===== src/rtl/sd_cmd_phy.sv =====
// SD CMD-line PHY: shifts out a 48-bit command frame with CRC7, then waits for and captures a 48/136-bit response.
// Define SDHOST_RESP_CRC_EN to build the response CRC7 checker; when undefined crc_err is tied low.
module sd_cmd_phy #(
  parameter int TIMEOUT_CYCLES = 64
) (
  input  logic         clock,
  input  logic         reset,
  input  logic         sd_clk_en,
  input  logic         start,
  input  logic [5:0]   cmd_index,
  input  logic [31:0]  cmd_argument,
  input  logic [1:0]   resp_type,
  input  logic         index_check_en,
  input  logic         crc_check_en,
  input  logic         cmd_pin_in,
  output logic         cmd_pin_out,
  output logic         cmd_oe,
  output logic         busy,
  output logic [127:0] response,
  output logic         resp_valid,
  input  logic         resp_ack,
  output logic         cmd_done,
  output logic         timeout_err,
  output logic         crc_err,
  output logic         index_err,
  output logic         end_bit_err
);

  localparam int WW = $clog2(TIMEOUT_CYCLES + 1);

  typedef enum logic [2:0] {S_IDLE, S_TX, S_WAIT, S_RX, S_DONE} state_t;

  state_t        state, state_nxt;
  logic [47:0]   tx_shift;
  logic [7:0]    bit_cnt;
  logic [WW-1:0] wait_cnt;
  logic [126:0]  rx_shift;
  logic [127:0]  rx_next;
  logic [5:0]    idx_q;
  logic [1:0]    rt_q;
  logic          idx_chk_q;
  logic          long_rsp, rx_last, wait_expire;

  // Direct-form CRC7 (x^7 + x^3 + 1), one bit at a time, MSB first.
  function automatic logic [6:0] crc7_step(input logic [6:0] c, input logic b);
    logic fb;
    fb = c[6] ^ b;
    return {c[5:0], 1'b0} ^ (fb ? 7'h09 : 7'h00);
  endfunction

  function automatic logic [6:0] crc7_40(input logic [39:0] d);
    logic [6:0] c;
    c = '0;
    for (int i = 39; i >= 0; i--) c = crc7_step(c, d[i]);
    return c;
  endfunction

  assign long_rsp    = (rt_q == 2'b01);
  assign rx_last     = (bit_cnt == (long_rsp ? 8'd135 : 8'd47));
  assign wait_expire = (wait_cnt == WW'(TIMEOUT_CYCLES - 1));
  // The last 128 received bits, including the one being sampled now.
  assign rx_next     = {rx_shift, cmd_pin_in};

  // NOTE: state and datapath registers use non-blocking assignments so every flop samples pre-edge values.
  always_ff @(posedge clock) begin
    if (reset) state <= S_IDLE;
    else       state <= state_nxt;
  end

  // NOTE: every combinational output gets a default first so no path can infer a latch.
  always_comb begin
    state_nxt = state;
    case (state)
      S_IDLE: if (start) state_nxt = S_TX;
      S_TX:   if (sd_clk_en && bit_cnt == 8'd47) state_nxt = (rt_q == 2'b00) ? S_DONE : S_WAIT;
      S_WAIT: if (sd_clk_en) begin
        if (!cmd_pin_in)      state_nxt = S_RX;
        else if (wait_expire) state_nxt = S_DONE;
      end
      S_RX:   if (sd_clk_en && rx_last) state_nxt = S_DONE;
      S_DONE: state_nxt = S_IDLE;
      default: state_nxt = S_IDLE;
    endcase
  end

  always_comb begin
    cmd_oe      = 1'b0;
    cmd_pin_out = 1'b1;
    busy        = 1'b0;
    cmd_done    = 1'b0;
    case (state)
      S_TX: begin
        cmd_oe      = 1'b1;
        cmd_pin_out = tx_shift[47];
        busy        = 1'b1;
      end
      S_WAIT, S_RX: busy = 1'b1;
      S_DONE:       cmd_done = 1'b1;
      default: ;
    endcase
  end

  always_ff @(posedge clock) begin
    if (reset) begin
      tx_shift    <= '0;
      bit_cnt     <= '0;
      wait_cnt    <= '0;
      rx_shift    <= '0;
      idx_q       <= '0;
      rt_q        <= '0;
      idx_chk_q   <= 1'b0;
      response    <= '0;
      resp_valid  <= 1'b0;
      timeout_err <= 1'b0;
      index_err   <= 1'b0;
      end_bit_err <= 1'b0;
    end else begin
      // A completing response below overrides this clear, so data arriving with an ack stays valid.
      if (resp_ack) resp_valid <= 1'b0;
      case (state)
        S_IDLE: if (start) begin
          idx_q       <= cmd_index;
          rt_q        <= resp_type;
          idx_chk_q   <= index_check_en;
          tx_shift    <= {2'b01, cmd_index, cmd_argument,
                          crc7_40({2'b01, cmd_index, cmd_argument}), 1'b1};
          bit_cnt     <= '0;
          timeout_err <= 1'b0;
          index_err   <= 1'b0;
          end_bit_err <= 1'b0;
        end
        S_TX: if (sd_clk_en) begin
          tx_shift <= {tx_shift[46:0], 1'b1};
          bit_cnt  <= bit_cnt + 8'd1;
          wait_cnt <= '0;
        end
        S_WAIT: if (sd_clk_en) begin
          if (!cmd_pin_in) begin
            rx_shift <= '0;
            bit_cnt  <= 8'd1;
          end else begin
            wait_cnt <= wait_cnt + WW'(1);
            if (wait_expire) timeout_err <= 1'b1;
          end
        end
        S_RX: if (sd_clk_en) begin
          rx_shift <= rx_next[126:0];
          bit_cnt  <= bit_cnt + 8'd1;
          if (rx_last) begin
            resp_valid  <= 1'b1;
            end_bit_err <= ~rx_next[0];
            if (long_rsp) begin
              response  <= {8'h00, rx_next[127:8]};
              index_err <= 1'b0;
            end else begin
              response  <= {96'h0, rx_next[39:8]};
              index_err <= idx_chk_q && (rx_next[45:40] != idx_q);
            end
          end
        end
        default: ;
      endcase
    end
  end

`ifdef SDHOST_RESP_CRC_EN
  logic [6:0] rx_crc;
  logic       crc_chk_q;
  logic       crc_bit_in;

  // 48-bit responses cover bits 0..39 (start bit onward); 136-bit cover bits 8..127 (the CID/CSD body).
  assign crc_bit_in = long_rsp ? (bit_cnt >= 8'd8 && bit_cnt <= 8'd127) : (bit_cnt <= 8'd39);

  always_ff @(posedge clock) begin
    if (reset) begin
      rx_crc    <= '0;
      crc_chk_q <= 1'b0;
      crc_err   <= 1'b0;
    end else begin
      if (state == S_IDLE && start) begin
        crc_chk_q <= crc_check_en;
        crc_err   <= 1'b0;
      end
      if (state == S_WAIT && sd_clk_en && !cmd_pin_in) rx_crc <= '0;
      if (state == S_RX && sd_clk_en) begin
        if (crc_bit_in) rx_crc <= crc7_step(rx_crc, cmd_pin_in);
        if (rx_last)    crc_err <= crc_chk_q && (rx_crc != rx_next[7:1]);
      end
    end
  end
`else
  logic unused_crc;
  assign crc_err    = 1'b0;
  assign unused_crc = crc_check_en ^ (^rx_next[7:1]);
`endif

endmodule


===== config.mk =====
export PLATFORM = ihp-sg13g2
export DESIGN_NAME = sd_cmd_phy
export DESIGN_NICKNAME = d
export VERILOG_FILES = /design/src/rtl/sd_cmd_phy.sv
export SDC_FILE = /design/constraint.sdc
export NUM_CORES = 1
export LEC_CHECK = 0
export BUFFER_PORTS_ARGS = -buffer_cell sg13g2_buf_2
export CAP_MARGIN = 20
export CORE_MARGIN = 20
export CORE_UTILIZATION = 40
export DETAILED_ROUTE_END_ITERATION = 10
export PLACE_DENSITY_LB_ADDON = 0.25
export SLEW_MARGIN = 20
export SYNTH_ARGS = -nofsm -noshare
export SYNTH_HDL_FRONTEND = slang
export SYNTH_SLANG_ARGS = --single-unit

===== constraint.sdc =====
create_clock -name clock -period 2.1 [get_ports clock]
set_clock_uncertainty 0.15 [all_clocks]
set_input_delay 0.21 -clock clock [delete_from_list [all_inputs] [get_ports clock]]
set_output_delay 0.21 -clock clock [all_outputs]
set_load 0.05 [all_outputs]

==> run summary, run 1 <==
Number of setup violations in the final report: 0
RSZ-0062 raised after global routing: no
Die Y: 302 um
Non-Filler Instances: 2273
Leading cell types in the layout, fill and taps excluded: dfrbpq_1, tiehi, nand2_1
CP Capture Type: flip-flop
Simple-Gate Fraction of Synth Area: 18.5%
Hold path startpoint: cmd_argument[11]
Worst VDD drop: 5.67 mV
Worst r2r src: bit_cnt[1]$_SDFFE_PP0P_
Critical setup path kind: input port to flip-flop
Metal4 Track Usage GR: 0%
Dpl ws: 0.235 ns
Max Freq: 0.516 GHz
Hold WC Path Type: input port to flip-flop
Total GRT Usage: 7.43%
Routed WL per cell: 22.9 um
LEAKAGE: 2210 nW
Hpwl dp: 40.4 mm
Fin. Hold Viols: 0
Cell family with most CP delay: XOR/XNOR gates
Gr ovfl total: 0
Final Worst Setup Slack: 0.161 ns
Register area share after synthesis: 58.2%
Port bufs: 174
Largest family of logic cells by synthesized area: simple AND/OR/NAND/NOR gates
Worst path cell trace: dlygate4sd3_1 > buf_2 > xnor2_1 > xnor2_1 > mux2_2 > nor3_1 > nor3_2 > nor2_2 > xnor2_1 > a221oi_1
Total Nets Final: 2315
Fin. max-slew vios: 0
Worst Path Required: 2.14 ns
Placed inst area: 31900 um2
Hold path cells: 5
Core Footprint: 67200 um2
Library cells used by synthesis: 34
Ys Warns: 1
First-pass GRT wire length: 82.7 mm
Initial detailed-routing violation count: 496
Htree depth: 3
Slew HR: 87.6%
Antenna violations before repair: 0
Area Growth Syn to Fin: 26.8%
Outcome: completed
Post-DRT Antenna Nets: 0
Via density: 5.37
Worst-Skew Late Latency: 0.33 ns
Post-CTS setup buffers: 0
GR Util Metal3: 12.4%
ANT cells: 0
Die ar.: 91200 um2
Initial Utilization: 40.8%
Via count: 12200
Final min period: 1.94 ns
Routability congestion estimate from global placement: 0.532
Xor and xnor area share after synthesis: 4.02%
Max incr delay on CP: 0.36 ns
Pwr per Cell Area: 449 nW/um2
Mux cell area share after synthesis: 0.423%
Tcrit/Tclk final: 92.4%
Sink Count: 326
Syn Area/Cell: 17.0 um2
Largest net degree at the start of global routing: 9
Pre-antenna DRT Iters: 5
Fin util: 51.7%
Setup TNS Final: 0 ns
Hold EP: tx_shift[19]$_SDFFE_PP0P_
Buf/Inv on CP: 2
Chip width: 302 um
Placed cell count: 2185
Clock slew at reported path FFs: 0.03 ns
Cell area after layout: 34800 um2
Gr busiest metal: Metal2
Total Wirelength: 52.0 mm
Max-fanout violation count: 0
Global Route Metal2 Usage: 17.9%
CTS tree: built
Clock Tree Buf Depth: 3
Number of global-route vias before repair: 12900
Startpoint type of the worst setup path: input port
Worst reg2reg endpoint: response[31]$_SDFFE_PP0P_
Total power: 15.6 mW
Worst-case reg-to-reg path depth: 8
Root buffer cell: buf_8
Max-cap viol count: 0
Fill cell count: 3791
# rows: 68
Setup slack, reg-to-reg: 0.25 ns
Seq cells post-synth: 326
Crit-path slowest cell: dlygate4sd3_1
Worst path most repeated cell: xnor2_1
Hold_ws: 0.0420 ns
Worst-Margin Slew: 0.311 ns
Critical path fanouts, max: 5
Mapped Cells: 1615
Drt drc: 0
Mapped Area: 27400 um2
Post-synthesis compound-gate area fraction: 14.4%
WP data arrival: 1.98 ns
Num CTS Buffers: 50
N_taps: 0
IO Count: 185
Ratio of cells with drive above 1 in the final layout: 11.6%
[state kept, by name, summed over array words and instances (netlist names)]
signal	cells
timeout_err	1
state	3
wait_cnt	7
resp_valid	1
response	120
rx_shift	127
end_bit_err	1
rt_q	2
bit_cnt	8
index_err	1
idx_chk_q	1
idx_q	6
tx_shift	48
[final cells by class]
type | count | area, um2 | share of cell area (%)
Clock buffer | 57 | 2390 | 6.87
Tie cell | 335 | 2430 | 6.99
Clock inverter | 1 | 7.26 | 0.0209
Timing Repair Buffer | 419 | 3720 | 10.7
Inverter | 7 | 38.1 | 0.110
Sequential cell | 326 | 16000 | 45.9
Multi-Input combinational cell | 1128 | 10200 | 29.4
[power breakdown]
group          switching, mW  internal, mW
logic                  0.909         0.530
clock network           1.83          3.62
registers             0.0682          8.67
total                   2.81          12.8
[worst min-delay path: cells and delay by family]
kind	cells	cell delay, ns
and+or+nand+nor	2	0.08
AOI/OAI and AO/OA	2	0.12
buffers and inverters	1	0.08
[per-layer routing]
layer	vias to the layer above	routed length (um)
Metal1	6744	-
Metal2	5338	27900
Metal3	123	23600
Metal4	0	574
Metal5	-	0
[kinds of logic (layout without fill, tap and decap cells)]
logic type / after synthesis / after routing
compound gates: 404 / 404
other cells: 2 / 335
flops: 326 / 326
simple gates: 642 / 642
mux: 6 / 6
buf+inv: 159 / 484
xor+xnor: 76 / 76
[synth_stat cells]
library cell,n,area [um2]
a22oi_1,129,1400
nor4_2,1,21.8
nand2_1,264,1920
and4_1,1,14.5
inv_1,7,38.1
nand3b_1,4,50.8
mux2_1,2,36.3
tiehi,1,7.26
and2_1,9,81.6
buf_2,27,245
tielo,1,7.26
mux2_2,4,79.8
nor2_1,196,1420
nor2b_1,14,127
a221oi_1,4,58.1
buf_4,4,58.1
nand4_1,2,21.8
or2_1,7,63.5
nor4_1,6,65.3
xor2_1,12,174
a21oi_1,239,2170
nand3_1,104,943
nand2_2,2,21.8
o21ai_1,24,218
nand2b_1,12,109
xnor2_1,64,929
nor3_2,1,16.3
and3_1,2,25.4
nor3_1,13,118
or3_1,3,38.1
dfrbpq_1,326,16000
nor2_2,1,10.9
a21o_1,8,102
buf_1,121,878
[repair_timing]
action / in CTS / in global routing
resized for setup: 0 / 2
hold buffers: 30 / 0
setup endpoints to repair: 0 / 1
endpoints found under the hold margin: 31 / 0
[worst max path at each step]
| stage | from | end | slack (ns) | depth (start not counted) |
|---|---|---|---|---|
| after floorplan | state[2]$_SDFFE_PP0P_ | cmd_pin_out | 0.44 | 7 |
| after global placement | cmd_index[4] | tx_shift[1]$_SDFFE_PP0P_ | 0.27 | 9 |
| after detailed placement | cmd_index[4] | tx_shift[5]$_SDFFE_PP0P_ | 0.23 | 9 |
| after CTS | state[2]$_SDFFE_PP0P_ | cmd_oe | 0.02 | 6 |
| after global routing | state[2]$_SDFFE_PP0P_ | cmd_oe | 0.04 | 6 |
| final | cmd_index[0] | tx_shift[1]$_SDFFE_PP0P_ | 0.16 | 10 |
Power figures use the tool's default switching activity.
==> run 2: changes to the inputs <==
Settings changed: ABC_AREA from default to 1.
==> run 2 against run 1 <==
Compared with the run above: first-iteration DRC count is 4.4% lower; clock power barely moved; non-clock buffer count up 41; register-to-register slack improved by 0.02 ns; die area barely moved; synthesized area barely moved; global-route usage grew 0.21 points; sequential power grew 7.7%; largest cell class unchanged.
==> run summary, run 2 <==
Largest net degree at the start of global routing: 9
Worst-Margin Slew: 0.361 ns
Tcrit/Tclk final: 98.1%
Port bufs: 174
N_taps: 0
Fin. max-slew vios: 0
Synth top area share: 58.2%
Mapped Cells: 1662
CP Capture Type: flip-flop
Logic pwr share: 17.9%
Clock share of power: 30.2%
IO Count: 185
Number of global-route vias before repair: 13100
Placed inst area: 32600 um2
Fin util: 52.6%
CTS tree: built
Synth top cells by count: dfrbpq_1, a21oi_1, nand2_1
Main synth FF type: dfrbpq_1
Area Growth Syn to Fin: 28.9%
Hold WC Path Type: input port to flip-flop
Metal2 WL: 29.9 mm
Register area share after synthesis: 58.2%
Max reg flops: 127
Die Y: 302 um
Library cells used by synthesis: 28
Synth area leaders: dfrbpq_1, a21oi_1, nand2_1, a22oi_1, nor2_1
Critical setup path kind: input port to flip-flop
Syn Area/Cell: 16.5 um2
ANT cells: 0
Seq cells post-synth: 326
Initial detailed-routing violation count: 474
Total GRT Usage: 7.64%
Critical path fanouts, max: 3
LEAKAGE: 2160 nW
Final min period: 2.06 ns
RSZ-0062 raised after global routing: yes
Total Wirelength: 53.8 mm
Drt drc: 0
Max Freq: 0.486 GHz
Ys Warns: 1
First-pass GRT wire length: 84.3 mm
Startpoint type of the worst setup path: input port
Root buffer cell: buf_8
Post-DRT Antenna Nets: 0
Via density: 5.35
Sw Pwr: 4.13 mW
Internal power: 14.0 mW
Non-Filler Instances: 2376
Sink Count: 326
Chip width: 302 um
Routed Metal3 length: 23.1 mm
Biggest register: rx_shift
Die ar.: 91200 um2
Worst-Skew Late Latency: 0.33 ns
Clock slew at reported path FFs: 0.03 ns
Placed cell count: 2298
Pwr per Cell Area: 513 nW/um2
Number of setup violations in the final report: 0
Routability congestion estimate from global placement: 0.503
Switching share of power: 22.8%
# rows: 68
Gr ovfl total: 0
Num CTS Buffers: 50
Leading cell types in the layout, fill and taps excluded: dfrbpq_1, tiehi, a21oi_1
Cell area after layout: 35400 um2
Max-cap viol count: 0
Pre-antenna DRT Iters: 4
Fin. Hold Viols: 0
Initial Utilization: 40.8%
Total Nets Final: 2418
Largest registers: rx_shift: 127 flops, response: 120 flops, tx_shift: 48 flops
Sequential share of power: 51.9%
Worst VDD drop: 33.6 mV
Clock Tree Buf Depth: 3
Core Footprint: 67200 um2
Metal4 WL: 768 um
Routed WL per cell: 22.6 um
Htree depth: 3
Via count: 12700
Slew HR: 85.6%
WP data arrival: 2.11 ns
Yosys top cell by area: dfrbpq_1
Outcome: completed
Antenna violations before repair: 0
Top-count cell post-synth: dfrbpq_1
Ratio of cells with drive above 1 in the final layout: 13.2%
Mapped Area: 27400 um2
Fill cell count: 3858
Hpwl dp: 42.1 mm
Setup TNS Final: 0 ns
Worst Path Required: 2.15 ns
Max-fanout violation count: 0
==> run 2: cell count changes after synthesis, moves of 7 or more <==
cell,delta
a21oi_1,+7
and2_1,-8
buf_1,+14
buf_2,-26
inv_1,+91
nand2_1,-70
nand2_2,+18
nand3_1,+19
nor2_1,-19
nor3_1,+7
o21ai_1,+73
or2_1,-7
xnor2_1,-21
==> run 2: cell type report <==
class | count | area (um2) | area share [%]
Sequential cell | 326 | 16000 | 45.1
Timing Repair Buffer | 460 | 4070 | 11.5
Tie cell | 335 | 2430 | 6.87
Clock inverter | 1 | 7.26 | 0.0205
Clock buffer | 57 | 2390 | 6.75
Multi-Input combinational cell | 1097 | 9960 | 28.1
Inverter | 100 | 550 | 1.55
==> run 2: what timing repair did <==
| action | 4_1_cts | 5_1_grt |
|---|---|---|
| setup buffers | 0 | 5 |
| endpoints found under the hold margin | 15 | 0 |
| resized for setup | 1 | 16 |
| pin swaps | 0 | 19 |
| hold buffers | 15 | 0 |
| endpoints found under the setup margin | 36 | 9 |
==> run 2: power by group through the flow <==
stage	logic, mW	clock network [mW]	registers [mW]
final	3.25	5.48	9.41
after global routing	3.66	5.79	9.44
after CTS	3.19	5.56	9.40
after detailed placement	3.16	0	9.47
after global placement	3.10	0	9.46
after floorplan	2.18	0	9.46
==> run 2: final timing paths <==
path | endpoint | startpoint | slack, ns | cells past startpoint
hold reg to reg | wait_cnt[3]$_SDFFE_PP0P_ | wait_cnt[3]$_SDFFE_PP0P_ | 0.13 | 2
hold / removal | tx_shift[22]$_SDFFE_PP0P_ | cmd_argument[14] | 0.03 | 5
setup / recovery | tx_shift[4]$_SDFFE_PP0P_ | cmd_argument[19] | 0.04 | 21
setup reg to reg | rx_shift[81]$_SDFFE_PP0P_ | state[0]$_SDFFE_PP0P_ | 0.27 | 11
==> run 2: logic make-up (layout without fill, tap and decap cells) <==
family | Yosys count | in the layout | share of synthesized area, %
simple gates | 564 | 564 | 16.4
compound gates | 475 | 475 | 16.6
flops | 326 | 326 | 58.2
buf+inv | 237 | 618 | 5.69
xor+xnor | 58 | 58 | 3.07
other cells | 2 | 335 | 0.0529
==> run 2: critical path: stages <==
cell and delay, ns:
dlygate4sd3_1 0.36, buf_2 0.09, xnor2_1 0.10, xnor2_1 0.14, xnor2_1 0.12, buf_2 0.10
inv_2 0.04, nand3_1 0.10, nand2_2 0.06, nand2_1 0.05, nand2_1 0.06, nand2_1 0.08
nand2_2 0.05, buf_1 0.08, xnor2_1 0.11, nand2_1 0.08, nand2_1 0.06, nand2b_1 0.06
nand3_1 0.04, nand2_1 0.05, a21oi_1 0.07
==> run 2: metal layers <==
metal	share of wire [%]	vias to the layer above	global-route usage, %
Metal1	-	6985	-
Metal2	56	5582	19.4
Metal3	43	150	11.9
Metal4	1.4	2	0
Metal5	0.0037	-	0
==> run 2: per-stage QoR <==
stage          total power, mW  setup slack, ns  hold slack (ns)
6_report                  18.1           0.0405           0.0282
5_1_grt                   18.9          -0.0280          0.00462
4_1_cts                   18.2           0.0204          0.00136
3_5_place_dp              12.6           -0.208            0.127
3_3_place_gp              12.6           -0.127            0.125
2_1_floorplan             11.6           0.0421            0.115
==> run 3: changes to the inputs <==
--- a/config.mk
+++ b/config.mk
@@ -10,5 +10,5 @@
 export CAP_MARGIN = 20
 export CORE_MARGIN = 20
-export CORE_UTILIZATION = 40
+export CORE_UTILIZATION = 23
 export DETAILED_ROUTE_END_ITERATION = 10
 export PLACE_DENSITY_LB_ADDON = 0.25
--- a/constraint.sdc
+++ b/constraint.sdc
@@ -3,3 +3,3 @@
 set_input_delay 0.21 -clock clock [delete_from_list [all_inputs] [get_ports clock]]
 set_output_delay 0.21 -clock clock [all_outputs]
-set_load 0.05 [all_outputs]
+set_load 0.005 [all_outputs]
==> run 3 against run 2 <==
Compared with the run above: via count down 0.82%; utilization shrank 22 points; critical endpoint is now tx_shift[5]$_SDFFE_PP0P_; die area rose by 63%.
==> run summary, run 3 (same netlist as run 2, synthesis figures left out) <==
Gr busiest metal: Metal2
Critical setup path kind: input port to flip-flop
Worst path most repeated cell: nand2_1
Max reg flops: 127
# rows: 90
Drt drc: 0
Sequential share of power: 51.0%
Worst-Margin Slew: 0.315 ns
CP Capture Type: flip-flop
Number of setup violations in the final report: 0
Total Nets Final: 2430
Chip width: 385 um
Gr ovfl total: 0
Worst Path Required: 2.11 ns
Outcome: completed
Clock share of power: 32.2%
Logic pwr share: 16.8%
GR Util Metal3: 8.99%
ANT cells: 0
Crit-path slowest cell: xor2_1
Worst-Skew Late Latency: 0.29 ns
Hold WC Path Type: input port to flip-flop
Largest registers: rx_shift: 127 flops, response: 120 flops, tx_shift: 48 flops
LEAKAGE: 5260 nW
Final Worst Setup Slack: 0.106 ns
Startpoint type of the worst setup path: input port
Pwr per Cell Area: 520 nW/um2
Global Route Metal2 Usage: 11.9%
Antenna violations before repair: 0
Via count: 12600
Pre-antenna DRT Iters: 4
Switching share of power: 22.5%
Sink Count: 326
Via density: 5.28
Fin. max-slew vios: 0
Die Y: 385 um
Clock slew at reported path FFs: 0.03 ns
Clock Tree Buf Depth: 3
Routability congestion estimate from global placement: 0.514
Max Freq: 0.501 GHz
Cell family with most CP delay: simple AND/OR/NAND/NOR gates
Total Wirelength: 58.9 mm
Initial Utilization: 23.4%
Hpwl dp: 46.4 mm
Setup slack, reg-to-reg: 0.20 ns
Worst VDD drop: 6.85 mV
Reg area: 16000 um2
Leading cell types in the layout, fill and taps excluded: dfrbpq_1, tiehi, buf_1
Multi-input logic area: 9930 um2
Port bufs: 174
Sw Pwr: 4.15 mW
Worst path cell trace: buf_2 > xnor2_1 > xnor2_1 > buf_2 > xnor2_1 > nand2_1 > nand3_1 > nand2_2 > nand2_1 > nand2_1 > nand2_1 > nand2_1 > xnor2_1 > xor2_1 > nand2_2 > nand2_2 > nand3_1 > a21oi_2
Area Growth Syn to Fin: 29.4%
Slew HR: 87.4%
Placed cell count: 2311
Tcrit/Tclk final: 95.0%
First-pass GRT wire length: 91.3 mm
Core Footprint: 117000 um2
Metal4 Track Usage GR: 0%
Number of global-route vias before repair: 13400
Total GRT Usage: 5.15%
Routed WL per cell: 24.7 um
Max-fanout violation count: 0
IO Count: 185
Largest net degree at the start of global routing: 9
Fin. Hold Viols: 0
Post-DRT Antenna Nets: 0
Biggest register: rx_shift
Root buffer cell: buf_16
Die ar.: 149000 um2
N_taps: 0
Total power: 18.5 mW
Internal power: 14.3 mW
Non-Filler Instances: 2388
Dpl ws: -0.251 ns
Initial detailed-routing violation count: 418
Fill cell count: 7901
Max-cap viol count: 0
Ratio of cells with drive above 1 in the final layout: 12.6%
WP data arrival: 2.00 ns
Buf/Inv on CP: 2
CTS tree: built
Max incr delay on CP: 0.18 ns
Htree depth: 3
Num CTS Buffers: 50
Final min period: 1.99 ns
Critical path fanouts, max: 3
run 3: final cells by class:
cell class              count  share of cell area, %
clock buffers              57                   7.28
inverters                 100                   1.55
clock inverters             1                 0.0204
tie cells                 335                   6.85
repair buffers            472                   11.4
multi-input cells        1097                   28.0
flip-flops and latches    326                   45.0
run 3: routing by layer:
metal | wire, um | part of all wire [%] | up-vias
Metal3 | 28200 | 48 | 99
Metal4 | 697 | 1.2 | 0
Metal2 | 30100 | 51 | 5519
Metal1 | - | - | 6997
Metal5 | 0 | 0 | -
run 3: worst register-to-register path, stage by stage, from the launching register on:
cell and delay, ns:
dfrbpq_1 0.20, nand2_1 0.09, inv_1 0.06, nand2_1 0.09
nor4_2 0.14, nand2_1 0.12, nor2_2 0.09, buf_8 0.09
buf_2 0.12, buf_2 0.14, buf_8 0.09, buf_1 0.13
buf_1 0.10, nand3_1 0.10, a21oi_1 0.08
run 3: path summary, 6_finish.rpt:
kind	from	end	depth (start not counted)
worst min register to register	wait_cnt[3]$_SDFFE_PP0P_	wait_cnt[3]$_SDFFE_PP0P_	2
worst min-delay path	cmd_argument[5]	tx_shift[13]$_SDFFE_PP0P_	4
worst max register to register	bit_cnt[0]$_SDFFE_PP0P_	response[73]$_SDFFE_PP0P_	14
worst max-delay path	cmd_index[3]	tx_shift[5]$_SDFFE_PP0P_	18
run 3: power by group through the flow:
stage	clock network (mW)	registers [mW]	logic, mW
floorplan	0	9.41	2.12
global placement	0	9.48	3.05
detailed placement	0	9.48	3.08
CTS	6.08	9.41	3.10
global route	6.31	9.45	3.55
finish	5.94	9.41	3.11
run 3: metrics by stage:
step	utilization [%]	instance area [um2]	hold slack, ns	TNS, ns
6_report	30.2	35500	0.0598	0
3_3_place_gp	27.7	32600	0.124	-1.37
3_5_place_dp	27.8	32600	0.127	-2.93
4_1_cts	30.1	35400	0.000538	0
5_1_grt	30.2	35500	0.00645	-0.00499
2_1_floorplan	-	29900	0.115	0
run 3: timing repair:
action	in CTS	in global routing
hold buffers	10	1
endpoints found under the hold margin	10	1
endpoints found under the setup margin	14	71
gates resized for setup	2	8
setup buffers	0	8
pin swaps	0	9
